==> src/rtl/cpu_pkg.sv <==
// Shared opcode encodings, FSM state type and opcode-class helpers for the
// parametrised accumulator CPU.
package cpu_pkg;

  localparam logic [3:0] OP_ADD  = 4'h0;
  localparam logic [3:0] OP_SUB  = 4'h1;
  localparam logic [3:0] OP_ADC  = 4'h2;
  localparam logic [3:0] OP_SBC  = 4'h3;
  localparam logic [3:0] OP_SWAB = 4'h4;
  localparam logic [3:0] OP_LDI  = 4'h5;
  localparam logic [3:0] OP_LD   = 4'h6;
  localparam logic [3:0] OP_LDX  = 4'h7;
  localparam logic [3:0] OP_ST   = 4'h8;
  localparam logic [3:0] OP_STX  = 4'h9;
  localparam logic [3:0] OP_SWAC = 4'hA;
  localparam logic [3:0] OP_JEQ  = 4'hB;
  localparam logic [3:0] OP_JMP  = 4'hC;
  localparam logic [3:0] OP_NOT  = 4'hD;
  localparam logic [3:0] OP_AND  = 4'hE;
  localparam logic [3:0] OP_OR   = 4'hF;

  typedef enum logic [1:0] {FETCH, OPERAND, EXEC, MEM} state_t;

  // Opcodes that carry an operand word after the opcode word.
  function automatic logic is_two_word(input logic [3:0] opcode);
    return ((opcode >= OP_LDI) && (opcode <= OP_STX)) ||
           (opcode == OP_JEQ) || (opcode == OP_JMP);
  endfunction

  // Opcodes that need a data-memory transaction after the operand.
  function automatic logic is_mem_op(input logic [3:0] opcode);
    return (opcode >= OP_LD) && (opcode <= OP_STX);
  endfunction

  function automatic logic is_store(input logic [3:0] opcode);
    return (opcode == OP_ST) || (opcode == OP_STX);
  endfunction

  function automatic logic is_indexed(input logic [3:0] opcode);
    return (opcode == OP_LDX) || (opcode == OP_STX);
  endfunction

endpackage

==> src/rtl/cpu_alu.sv <==
// Combinational ALU: arithmetic with carry, bitwise ops. Opcodes it does not
// own pass A and CF through unchanged.
module cpu_alu
  import cpu_pkg::*;
#(
  parameter int DATA_W = 8
) (
  input  logic [3:0]        opcode,
  input  logic [DATA_W-1:0] a,
  input  logic [DATA_W-1:0] b,
  input  logic              cf,
  output logic [DATA_W-1:0] new_a,
  output logic              new_cf
);

  logic [DATA_W-1:0] b_op;
  logic              carry_in;
  logic [DATA_W:0]   sum;

  // One shared adder: subtracts invert B, carry-in selects ADD/SUB/ADC/SBC.
  always_comb begin
    b_op = ((opcode == OP_SUB) || (opcode == OP_SBC)) ? ~b : b;
    case (opcode)
      OP_SUB:         carry_in = 1'b1;
      OP_ADC, OP_SBC: carry_in = cf;
      default:        carry_in = 1'b0;
    endcase
    sum = {1'b0, a} + {1'b0, b_op} + {{DATA_W{1'b0}}, carry_in};
  end

  // Result select; CF only changes on the four arithmetic opcodes.
  always_comb begin
    new_a  = a;
    new_cf = cf;
    case (opcode)
      OP_ADD, OP_SUB, OP_ADC, OP_SBC: {new_cf, new_a} = sum;
      OP_NOT:  new_a = ~a;
      OP_AND:  new_a = a & b;
      OP_OR:   new_a = a | b;
      default: new_a = a;
    endcase
  end

endmodule

==> src/rtl/cpu_core.sv <==
// Accumulator CPU core: FETCH/OPERAND/EXEC/MEM sequencer, register file,
// instruction pointer and registered req/ready bus master outputs.
module cpu_core
  import cpu_pkg::*;
#(
  parameter int DATA_W = 8,
  parameter int ADDR_W = 12
) (
  input  logic              clock,
  input  logic              reset_n,
  output logic [ADDR_W-1:0] busAddr,
  output logic [DATA_W-1:0] busWData,
  input  logic [DATA_W-1:0] busRData,
  output logic              busReq,
  output logic              busWrite,
  input  logic              busReady,
  output logic              sync
);

  localparam int T_W = 2*DATA_W - 4;

  state_t            state;
  logic [DATA_W-1:0] a, b, c, ir, opr;
  logic [ADDR_W-1:0] ip;
  logic              cf;

  logic [DATA_W-1:0] alu_a;
  logic              alu_cf;

  logic [3:0]        opcode, fetch_op;
  logic [T_W-1:0]    c_ext, tgt_bus, tgt_reg, eff_full;
  logic [ADDR_W-1:0] mem_addr, jump_addr, ip_inc, exec_ip;

  cpu_alu #(.DATA_W(DATA_W)) u_alu (
    .opcode (opcode),
    .a      (a),
    .b      (b),
    .cf     (cf),
    .new_a  (alu_a),
    .new_cf (alu_cf)
  );

  // Address arithmetic; the data address uses the operand arriving on the bus
  // so MEM can be requested on the same edge the operand completes.
  always_comb begin
    opcode    = ir[DATA_W-1:DATA_W-4];
    fetch_op  = busRData[DATA_W-1:DATA_W-4];
    c_ext     = {{(T_W-DATA_W){1'b0}}, c};
    tgt_bus   = {ir[DATA_W-5:0], busRData};
    tgt_reg   = {ir[DATA_W-5:0], opr};
    eff_full  = is_indexed(opcode) ? (tgt_bus + c_ext) : tgt_bus;
    mem_addr  = eff_full[ADDR_W-1:0];
    jump_addr = tgt_reg[ADDR_W-1:0];
    ip_inc    = ip + ADDR_W'(1);
    exec_ip   = ((opcode == OP_JMP) || ((opcode == OP_JEQ) && (a == b))) ? jump_addr : ip;
  end

  // Sequencer: every bus output is registered and everything holds while a request waits.
  always_ff @(posedge clock or negedge reset_n) begin
    if (!reset_n) begin
      state    <= FETCH;
      a        <= '0;
      b        <= '0;
      c        <= '0;
      ir       <= '0;
      opr      <= '0;
      ip       <= '0;
      cf       <= 1'b0;
      busAddr  <= '0;
      busWData <= '0;
      busReq   <= 1'b0;
      busWrite <= 1'b0;
      sync     <= 1'b0;
    end else begin
      case (state)
        FETCH: begin
          if (!busReq) begin
            busReq   <= 1'b1;
            busWrite <= 1'b0;
            sync     <= 1'b1;
            busAddr  <= ip;
          end else if (busReady) begin
            ir   <= busRData;
            ip   <= ip_inc;
            sync <= 1'b0;
            if (is_two_word(fetch_op)) begin
              state   <= OPERAND;
              busAddr <= ip_inc;
            end else begin
              state  <= EXEC;
              busReq <= 1'b0;
            end
          end
        end
        OPERAND: begin
          if (busReady) begin
            opr <= busRData;
            ip  <= ip_inc;
            if (is_mem_op(opcode)) begin
              state    <= MEM;
              busAddr  <= mem_addr;
              busWrite <= is_store(opcode);
              busWData <= is_store(opcode) ? a : '0;
            end else begin
              state  <= EXEC;
              busReq <= 1'b0;
            end
          end
        end
        EXEC: begin
          case (opcode)
            OP_SWAB: begin
              a <= b;
              b <= a;
            end
            OP_SWAC: begin
              a <= c;
              c <= a;
            end
            OP_LDI: a <= opr;
            OP_JEQ, OP_JMP: begin
            end
            default: begin
              a  <= alu_a;
              cf <= alu_cf;
            end
          endcase
          ip      <= exec_ip;
          busAddr <= exec_ip;
          busReq  <= 1'b1;
          sync    <= 1'b1;
          state   <= FETCH;
        end
        MEM: begin
          if (busReady) begin
            if (!busWrite) a <= busRData;
            busWrite <= 1'b0;
            busWData <= '0;
            busAddr  <= ip;
            sync     <= 1'b1;
            state    <= FETCH;
          end
        end
        default: state <= FETCH;
      endcase
    end
  end

endmodule
==> config.mk <==
export PLATFORM = asap7
export DESIGN_NAME = cpu_core
export DESIGN_NICKNAME = d
export VERILOG_FILES = /design/src/rtl/cpu_pkg.sv /design/src/rtl/cpu_alu.sv /design/src/rtl/cpu_core.sv
export SDC_FILE = /design/constraint.sdc
export NUM_CORES = 1
export LEC_CHECK = 0
export ABC_AREA = 0
export BUFFER_PORTS_ARGS = -buffer_cell BUFx2_ASAP7_75t_R
export CAP_MARGIN = 15
export CORE_MARGIN = 1
export CORE_UTILIZATION = 46
export CORNER = BC
export DETAILED_ROUTE_END_ITERATION = 10
export PLACE_DENSITY_LB_ADDON = 0.3
export SLEW_MARGIN = 40
export SYNTH_ARGS = -nofsm -noshare
export SYNTH_HDL_FRONTEND = slang
export SYNTH_SLANG_ARGS = --single-unit
==> constraint.sdc <==
# times in ps, capacitances in fF
create_clock -name clock -period 1006 [get_ports clock]
set_clock_uncertainty 20 [all_clocks]
set_input_delay 0 -clock clock [delete_from_list [all_inputs] [get_ports clock]]
set_output_delay 0 -clock clock [all_outputs]
set_load 1 [all_outputs]
==> results of run 1 <==
sequential cells by signal, summed over array words and instances (netlist names):
name	flops
busAddr	12
ip	12
a	8
b	8
busWData	8
c	8
ir	8
opr	8
state	2
busReq	1
busWrite	1
cf	1
sync	1
metrics by stage:
step / hold slack (ps) / instance area [µm²] / setup slack [ps]
2_1_floorplan: -36.9 / 98.7 / 618
3_3_place_gp: -7.59 / 99.8 / 499
3_5_place_dp: -8.20 / 99.8 / 494
4_1_cts: 0.283 / 105 / 491
5_1_grt: 2.97 / 105 / 471
6_report: 3.26 / 105 / 483
cells by family (layout without fill, tap and decap cells):
group / Yosys count / in the layout
AOI/OAI and AO/OA: 285 / 285
xor gates and xnor gates: 33 / 33
adders and majority gates: 12 / 12
buffers and inverters: 145 / 191
DFF: 78 / 78
other: 1 / 78
and+or+nand+nor: 207 / 207
what timing repair did:
item | 4_1_cts | 5_1_grt
hold buffers | 54 | 1
setup buffers | 0 | 0
endpoints found under the hold margin | 70 | 1
Yosys cell counts, types with 2 or more instances:
| cell type | instances |
|---|---|
| NOR2x1 | 31 |
| OA21x2 | 49 |
| XNOR2x2 | 21 |
| AO22x1 | 5 |
| OA33x2 | 3 |
| OR5x1 | 4 |
| NOR3x1 | 3 |
| AND5x1 | 2 |
| XOR2x2 | 12 |
| BUFx3 | 9 |
| OR3x1 | 38 |
| INVx1 | 86 |
| AO221x1 | 17 |
| NAND2x1 | 49 |
| OR2x2 | 8 |
| AND3x1 | 33 |
| AOI21x1 | 11 |
| DFFASRHQNx1 | 78 |
| BUFx2 | 49 |
| AO32x1 | 16 |
| OA211x2 | 24 |
| MAJx2 | 7 |
| AOI22x1 | 4 |
| AO21x1 | 122 |
| NAND3x1 | 3 |
| FAx1 | 5 |
| OAI22x1 | 2 |
| AOI221x1 | 2 |
| OAI21x1 | 16 |
| AND2x2 | 19 |
| AO211x2 | 3 |
| OA31x2 | 7 |
| OR4x1 | 4 |
| AND4x1 | 11 |
power groups by stage:
stage | logic, µW | clock network (µW) | registers [µW]
finish | 717 | 77.9 | 284
global route | 743 | 82.1 | 288
CTS | 710 | 78.6 | 282
detailed placement | 696 | 0 | 285
global placement | 694 | 0 | 285
floorplan | 683 | 0 | 233
worst paths after layout:
path / start / endpoint
min: busRData[2] / opr[2]$_DFFE_PN0P_
max in group asynchronous: reset_n / opr[2]$_DFFE_PN0P_
min reg2reg: busWData[0]$_DFFE_PN0P_ / busWData[0]$_DFFE_PN0P_
max reg2reg: ir[4]$_DFFE_PN0P_ / a[6]$_DFFE_PN0P_
min in group asynchronous: reset_n / a[5]$_DFFE_PN0P_
max: ir[4]$_DFFE_PN0P_ / a[6]$_DFFE_PN0P_
worst max-delay path: cells and delay by family, from the launching register on:
kind                       cells  cell delay, ps
buffers and inverters          1              91
adders and majority gates      2              79
xor gates and xnor gates       1              24
DFF                            1             105
AOI/OAI and AO/OA              4              96
and+or+nand+nor                3              99
final cells by class:
cell class | count | area share [%]
Inverter | 86 | 3.57
Clock inverter | 5 | 0.373
Tie cell | 78 | 3.23
Multi-Input combinational cell | 537 | 54.5
Tap cell | 106 | 2.93
Sequential cell | 78 | 28.0
Timing Repair Buffer | 89 | 6.16
Clock buffer | 11 | 1.20
per-layer routing:
metal  GRT usage (%)  vias up  wire (µm)
M1                 -     2838          -
M2              26.7     4256        873
M6                 0        0          0
M4              3.28       42        323
M5              2.08        0         39
M3              21.2      635       1160
M7                 0        -          0
==> results.py, run 1 <==
metrics = {
    "layout": {
        "area_growth_pct": 10.6,
        "fill_cells": 1146,
        "n_antenna_cell": 0,
        "fin_util_pct": 51.3,
        "final-seq-area_um2": 29.6,
        "finalNonFillerCells": 990,
        "nets": 895,
        "final_cell_mix": "AO21x1 (122), BUFx2 (88), INVx1 (86)",
        "drive_gt1_share_pct": 29.8,
        "final_common_cell": "AO21x1",
        "multiInputGateArea_um2": 57.5,
    },
    "cts": {
        "cts_buffer_depth": 2,
        "clock-sinks": 78,
        "cts_root_buf": "BUFx4",
        "cts_buffers": 9,
        "cts.reportedPaths.clkPinSlew_ps": 19,
        "htree_num_levels": 3,
        "ctsResizeCount": 0,
        "clk_latency_ps": 49,
        "cts_tree": "done",
    },
    "die": {
        "fp.coreArea_um2": 206,
        "initial_utilization_pct": 46.4,
        "ios": 34,
        "dieArea_um2": 269,
        "die_w_um": 16.4,
        "die_h_um": 16.4,
        "rows": 53,
    },
    "synthesis": {
        "netlist_instances": 761,
        "ys_ff_latch": 78,
        "synthDistinctLibCells": 42,
        "synth_flop_cell": "DFFASRHQNx1",
        "avgSynthCellArea_um2": 0.125,
        "postSynth.asyncResetShare_pct": 100,
        "synth_area_um2": 95.4,
        "synth_top_area_share_pct": 31.0,
        "synth_comb_area_leader": "compound AO/OA/AOI/OAI gates",
        "synth-seq-area-share_pct": 31.0,
        "synth_compound_area_share_pct": 32.8,
        "synth-xor-area-share_pct": 5.55,
        "yosysWarnings": 1,
        "synth.area.top_cells": "DFFASRHQNx1 (31%), AO21x1 (11%), OA21x2 (5.2%)",
        "synthSimpleGateAreaFrac_pct": 19.9,
        "synthAdderAreaFrac_pct": 2.03,
        "synth_area_leader_cell": "DFFASRHQNx1",
    },
    "power": {
        "seqPwrFrac_pct": 26.3,
        "power_per_cell_area_nw_per_um2": 10200,
        "p_clk_share_pct": 7.2,
        "total_power_uw": 1080,
        "power.leakage_uw": 0.0544,
        "ir_drop_v": 0.00233,
        "switchingPower_uw": 476,
        "power.internal_uw": 602,
        "netSwitchingFraction_pct": 44.1,
        "combPwrFrac_pct": 66.5,
    },
    "worst_setup_path": {
        "critPathCaptureType": "register",
        "r2r_setup_slack_ps": 483,
        "crit_type": "register to register",
        "worstPathArrival_ps": 548,
        "slowest_stage": "DFFASRHQNx1",
        "worstPathMaxFanout": 25,
        "crit_required_ps": 1031,
        "path_cells": "INVx1, AND2x2, XNOR2x2, FAx1, FAx1, OA21x2, AO21x1, AND4x1, OA211x2, OR5x1, OA211x2",
        "r2r_cells": 11,
        "max_stage_delay_ps": 105,
        "start_kind": "register",
    },
    "placed_design": {
        "dp.cells": 919,
        "gp_congestion": 0.599,
        "io_buffers": 33,
        "dp_hpwl_mm": 1.65,
    },
    "sta": {
        "rsz0062_at_grt": "false",
        "fmax_mhz": 1910,
        "timing.final.crit_share_pct": 52.0,
        "setup_viol": 0,
        "tightest_slew_ps": 184,
        "max-slew-margin-rel_pct": 42.7,
        "finalSetupTns_ps": 0,
        "fin_crit_ps": 523,
        "maxSlewViolCount": 0,
        "hold_viol": 0,
    },
    "detailed_routing": {
        "routed-via-count": 7771,
        "drc_errors": 0,
        "viasPerCell": 7.85,
        "firstDrtPassIters": 5,
        "routed_wl_mm": 2.40,
        "antenna_left": 0,
        "drt_iter0_drc": 323,
        "wl_per_cell_um": 2.42,
    },
    "global_routing": {
        "grt_overflow": 0,
        "track_usage_pct": 10.9,
        "grt_pass1_vias": 6632,
        "grt_pass1_wl_mm": 3.64,
        "grt_max_degree": 58,
    },
    "hold_path": {
        "holdCritPathClass": "input port to register",
        "holdPathStages": 6,
    },
    "job": {
        "cap_viol_max_count": 0,
    },
    "run_status": {
        "outcome": "complete, no violations",
    },
}
Power figures use the tool's default switching activity.
==> inputs of run 2 (changes only) <==
==> constraint.sdc (replaced) <==
# times in ps, capacitances in fF
create_clock -name clock -period 545 [get_ports clock]
set_clock_uncertainty 20 [all_clocks]
set_input_delay 0 -clock clock [delete_from_list [all_inputs] [get_ports clock]]
set_output_delay 0 -clock clock [all_outputs]
set_load 1 [all_outputs]
==> run 2 against run 1 <==
Critical path depth is the same. Utilization rose by 0.28 points. Design area grew 0.54%. Power grew 86%. Clock-buffer cell count up 1. Global-route usage increased by 0.10 points. Wire length up 0.63%. Sequential share of layout area fell by 0.15 points. Register-to-register slack worse by 360 ps. Combinational power rose by 88%. Sequential power is 75% higher. Via count grew 0.80%.
==> results.py, run 2 (synthesized netlist as in run 1, its figures left out) <==
metrics = {
    "global_routing": {
        "grt_pass1_wl_mm": 3.70,
        "grt_pass1_vias": 6744,
        "grt_overflow": 0,
        "grt_max_degree": 62,
        "track_usage_pct": 11.0,
    },
    "detailed_routing": {
        "drc_errors": 0,
        "viasPerCell": 7.88,
        "routed-via-count": 7833,
        "firstDrtPassIters": 4,
        "routed_wl_mm": 2.41,
        "drt_iter0_drc": 349,
        "antenna_left": 0,
        "wl_per_cell_um": 2.42,
    },
    "worst_setup_path": {
        "critPathTopFamily": "compound AO/OA/AOI/OAI gates",
        "cp_num_buf_inv": 0,
        "worstPathArrival_ps": 448,
        "path_cells": "NAND2x1, NAND2x1, AO21x1, FAx1, FAx1, OA21x2, AO21x1, AND4x1, OA211x2, OR5x1, OA211x2",
        "critPathCaptureType": "register",
        "max_stage_delay_ps": 88,
        "start_kind": "register",
        "worstPathMaxFanout": 17,
        "crit_required_ps": 570,
        "slowest_stage": "DFFASRHQNx1",
        "crit_type": "register to register",
    },
    "placed_design": {
        "gp_congestion": 0.592,
        "pre_cts_slack_ps": 130,
        "dp_hpwl_mm": 1.68,
        "io_buffers": 33,
        "place_area_um2": 100,
    },
    "sta": {
        "whs_ps": 3.19,
        "setup_ws_ps": 122,
        "hold_viol": 0,
        "rsz0062_at_grt": "false",
        "maxSlewViolCount": 0,
        "setup_viol": 0,
        "max-slew-margin-rel_pct": 50.5,
        "timing.final.crit_share_pct": 77.6,
        "fin_crit_ps": 423,
        "finalSetupTns_ps": 0,
        "tightest_slew_ps": 158,
        "fmax_mhz": 2370,
    },
    "die": {
        "initial_utilization_pct": 46.4,
        "die_w_um": 16.4,
        "die_h_um": 16.4,
        "ios": 34,
        "rows": 53,
        "dieArea_um2": 269,
        "fp.coreArea_um2": 206,
    },
    "layout": {
        "fill_cells": 1103,
        "design_area_um2": 106,
        "area_growth_pct": 11.2,
        "multiInputGateArea_um2": 57.5,
        "n_antenna_cell": 0,
        "nets": 899,
        "final-seq-area_um2": 29.6,
        "drive_gt1_share_pct": 30.1,
        "final_common_cell": "AO21x1",
        "final_cell_mix": "AO21x1 (122), BUFx2 (88), INVx1 (86)",
        "reg_top3": "busAddr x12, ip x12",
    },
    "cts": {
        "ctsResizeCount": 0,
        "cts_buffer_depth": 2,
        "htree_num_levels": 3,
        "cts_root_buf": "BUFx4",
        "cts_tree": "done",
        "clk_latency_ps": 50,
        "clock-sinks": 78,
        "cts.reportedPaths.clkPinSlew_ps": 19,
        "cts_buffers": 9,
    },
    "power": {
        "p_clk_share_pct": 8.0,
        "power.leakage_uw": 0.0550,
        "combPwrFrac_pct": 67.2,
        "ir_drop_v": 0.00484,
        "total_power_uw": 2010,
        "power_per_cell_area_nw_per_um2": 18900,
        "seqPwrFrac_pct": 24.8,
        "switchingPower_uw": 882,
        "power.internal_uw": 1130,
        "netSwitchingFraction_pct": 43.9,
    },
    "job": {
        "cap_viol_max_count": 0,
    },
    "run_status": {
        "outcome": "complete, no violations",
    },
    "hold_path": {
        "holdCritPathClass": "input port to register",
    },
}
[run 2: cell count changes in the layout (fill, tap and decap cells not counted), sizes merged]
cell and change:
BUF +5, INV -1
[run 2: routing by layer]
| metal | part of all wire [%] | GRT usage (%) | wire [µm] |
|---|---|---|---|
| M3 | 49 | 21.9 | 1170 |
| M5 | 1.6 | 2.05 | 38 |
| M7 | 0 | 0 | 0 |
| M4 | 12 | 2.38 | 298 |
| M2 | 37 | 27.2 | 900 |
| M6 | 0 | 0 | 0 |
[run 2: power groups by stage]
| stage | registers [µW] | logic, µW | clock network, µW |
|---|---|---|---|
| floorplan | 430 | 1260 | 0 |
| global placement | 502 | 1310 | 0 |
| detailed placement | 502 | 1310 | 0 |
| CTS | 496 | 1340 | 160 |
| global route | 506 | 1400 | 167 |
| finish | 498 | 1350 | 160 |
[run 2: final timing paths]
kind / start / endpoint / slack (ps) / cells past startpoint
max: ir[5]$_DFFE_PN0P_ / a[6]$_DFFE_PN0P_ / 122 / 11
min: busRData[2] / opr[2]$_DFFE_PN0P_ / 3 / 6
max reg2reg: ir[5]$_DFFE_PN0P_ / a[6]$_DFFE_PN0P_ / 122 / 11
min reg2reg: busAddr[11]$_DFFE_PN0P_ / busAddr[11]$_DFFE_PN0P_ / 19 / 1
max in group asynchronous: reset_n / opr[3]$_DFFE_PN0P_ / 440 / 7
min in group asynchronous: reset_n / a[0]$_DFFE_PN0P_ / 8 / 8
[run 2: worst register-to-register path: stages (launching register included)]
cell and delay [ps]:
DFFASRHQNx1 88, NAND2x1 55, NAND2x1 11, AO21x1 21
FAx1 38, FAx1 40, OA21x2 27, AO21x1 18
AND4x1 21, OA211x2 26, OR5x1 30, OA211x2 26
[run 2: metrics by stage]
stage	std cells	utilization, %
finish	994	51.6
global route	994	51.6
CTS	994	51.6
detailed placement	923	48.7
global placement	923	48.7
floorplan	838	-
[run 2: cell type report]
cell class	instances	area share [%]
multi-input cells	537	54.2
flip-flops and latches	78	27.9
repair buffers	93	6.46
inverters	86	3.55
tie cells	78	3.22
well taps	106	2.91
clock buffers	12	1.47
clock inverters	4	0.302
[run 2: what timing repair did]
item / CTS / global route
hold buffers: 55 / 0
setup buffers: 0 / 0
hold endpoints to repair: 65 / 0
==> inputs of run 3 (changes only) <==
==> constraint.sdc (replaced) <==
# times in ps, capacitances in fF
create_clock -name clock -period 402 [get_ports clock]
set_clock_uncertainty 20 [all_clocks]
set_input_delay 0 -clock clock [delete_from_list [all_inputs] [get_ports clock]]
set_output_delay 0 -clock clock [all_outputs]
set_load 1 [all_outputs]
==> run 3 against run 2 <==
Setup slack lost 84 ps. Final cell count up 1.4%. Register-to-register slack worse by 84 ps. Fmax up 16%. Flip-flop and latch count unchanged.
==> results.py, run 3 (synthesized netlist as in run 1, its figures left out) <==
metrics = {
    "run_status": {
        "outcome": "complete, no violations",
    },
    "global_routing": {
        "grt_overflow": 0,
        "track_usage_pct": 10.9,
        "grt_pass1_vias": 6770,
        "grt_pass1_wl_mm": 3.67,
        "grt_max_degree": 55,
    },
    "layout": {
        "n_antenna_cell": 0,
        "final_cell_mix": "AO21x1 (122), BUFx2 (88), INVx1 (86)",
        "fill_cells": 1186,
        "drive_gt1_share_pct": 31.2,
        "fin_util_pct": 52.2,
        "area_growth_pct": 12.6,
        "nets": 913,
        "final_common_cell": "AO21x1",
        "reg_top3": "busAddr x12, ip x12",
    },
    "sta": {
        "rsz0062_at_grt": "false",
        "timing.final.crit_share_pct": 90.5,
        "hold_viol": 0,
        "max-slew-margin-rel_pct": 59.6,
        "fmax_mhz": 2750,
        "maxSlewViolCount": 0,
        "setup_viol": 0,
        "fin_crit_ps": 364,
        "tightest_slew_ps": 129,
        "finalSetupTns_ps": 0,
        "setup_ws_ps": 38.0,
    },
    "worst_setup_path": {
        "start_kind": "register",
        "r2r_setup_slack_ps": 38,
        "worstPathMaxFanout": 6,
        "worstPathArrival_ps": 389,
        "reg2reg_from": "ir[6]$_DFFE_PN0P_",
        "crit_required_ps": 427,
        "crit_type": "register to register",
        "r2r-end": "a[6]$_DFFE_PN0P_",
        "r2r_cells": 11,
        "critPathCaptureType": "register",
    },
    "detailed_routing": {
        "drt_iter0_drc": 286,
        "wl_per_cell_um": 2.38,
        "antenna_left": 0,
        "viasPerCell": 7.90,
        "routed-via-count": 7959,
        "drc_errors": 0,
        "routed_wl_mm": 2.40,
        "firstDrtPassIters": 5,
    },
    "placed_design": {
        "dp_hpwl_mm": 1.69,
        "pre_cts_slack_ps": 41.1,
        "io_buffers": 33,
        "gp_congestion": 0.619,
    },
    "cts": {
        "cts_buffer_depth": 2,
        "cts_buffers": 9,
        "clock-sinks": 78,
        "clk_latency_ps": 50,
        "cts.reportedPaths.clkPinSlew_ps": 22,
        "htree_num_levels": 3,
        "ctsResizeCount": 0,
        "cts_root_buf": "BUFx4",
        "cts_tree": "done",
    },
    "power": {
        "power.leakage_uw": 0.0562,
        "total_power_uw": 2730,
        "power_per_cell_area_nw_per_um2": 25400,
        "ir_drop_v": 0.00681,
    },
    "die": {
        "fp.coreArea_um2": 206,
        "initial_utilization_pct": 46.4,
        "die_h_um": 16.4,
        "rows": 53,
        "dieArea_um2": 269,
        "die_w_um": 16.4,
        "ios": 34,
    },
    "job": {
        "cap_viol_max_count": 0,
    },
    "hold_path": {
        "holdCritPathClass": "input port to asynchronous set/reset pin",
    },
}
## run 3: cell count changes in the layout (fill, tap and decap cells not counted)
cell | before | now
BUFx3 | 5 | 17
BUFx10 | 0 | 1
BUFx12 | 2 | 0
BUFx16f | 0 | 1
INVx5 | 1 | 3
## run 3: layout make-up
type,instances,area (µm²),area share [%]
multi-input cells,537,57.5,53.5
flip-flops and latches,78,29.6,27.5
repair buffers,107,8.43,7.85
inverters,86,3.76,3.50
tie cells,78,3.41,3.18
well taps,106,3.09,2.88
clock buffers,10,1.09,1.02
clock inverters,6,0.525,0.489
## run 3: through the flow
stage               std cells  hold slack [ps]  area, µm²
CTS                      1004          0.00803        107
global route             1008             3.04        107
finish                   1008            0.243        107
global placement          935             3.07        101
floorplan                 838            -36.9       98.7
detailed placement        935             3.19        101
## run 3: where the power goes
group | total (µW) | internal [µW] | switching [µW]
Sequential | 657 | 474 | 183
Clock | 193 | 74.8 | 118
Combinational | 1880 | 974 | 907
Total | 2730 | 1520 | 1210
## run 3: timing repair
item | CTS | global route
hold buffers | 53 | 2
hold endpoints to repair | 103 | 16
setup buffers | 0 | 0
## run 3: critical path: stages (launching register included)
cell	delay, ps
DFFASRHQNx1	44
AND2x2	18
AND2x2	24
XNOR2x2	30
FAx1	39
FAx1	39
OA21x2	27
AO21x1	18
AND4x1	20
OA211x2	25
OR5x1	30
OA211x2	26
## run 3: worst max-delay path by stage
stage | slack [ps] | to | startpoint | cells past startpoint
floorplan | 14 | a[6]$_DFFE_PN0P_ | ir[6]$_DFFE_PN0P_ | 13
finish | 38 | a[6]$_DFFE_PN0P_ | ir[6]$_DFFE_PN0P_ | 11
CTS | 37 | a[6]$_DFFE_PN0P_ | ir[6]$_DFFE_PN0P_ | 11
global placement | 45 | a[6]$_DFFE_PN0P_ | ir[4]$_DFFE_PN0P_ | 11
global route | 26 | a[6]$_DFFE_PN0P_ | ir[6]$_DFFE_PN0P_ | 11
detailed placement | 41 | a[6]$_DFFE_PN0P_ | ir[4]$_DFFE_PN0P_ | 11
## run 3: metal layers
| metal | up-vias | wire [µm] | part of all wire [%] | track usage [%] |
|---|---|---|---|---|
| M3 | 647 | 1150 | 48 | 21.3 |
| M5 | 0 | 35 | 1.5 | 1.72 |
| M6 | 0 | 0 | 0 | 0 |
| M1 | 2874 | - | - | - |
| M7 | - | 0 | 0 | 0 |
| M2 | 4393 | 878 | 37 | 27.3 |
| M4 | 45 | 334 | 14 | 3.10 |
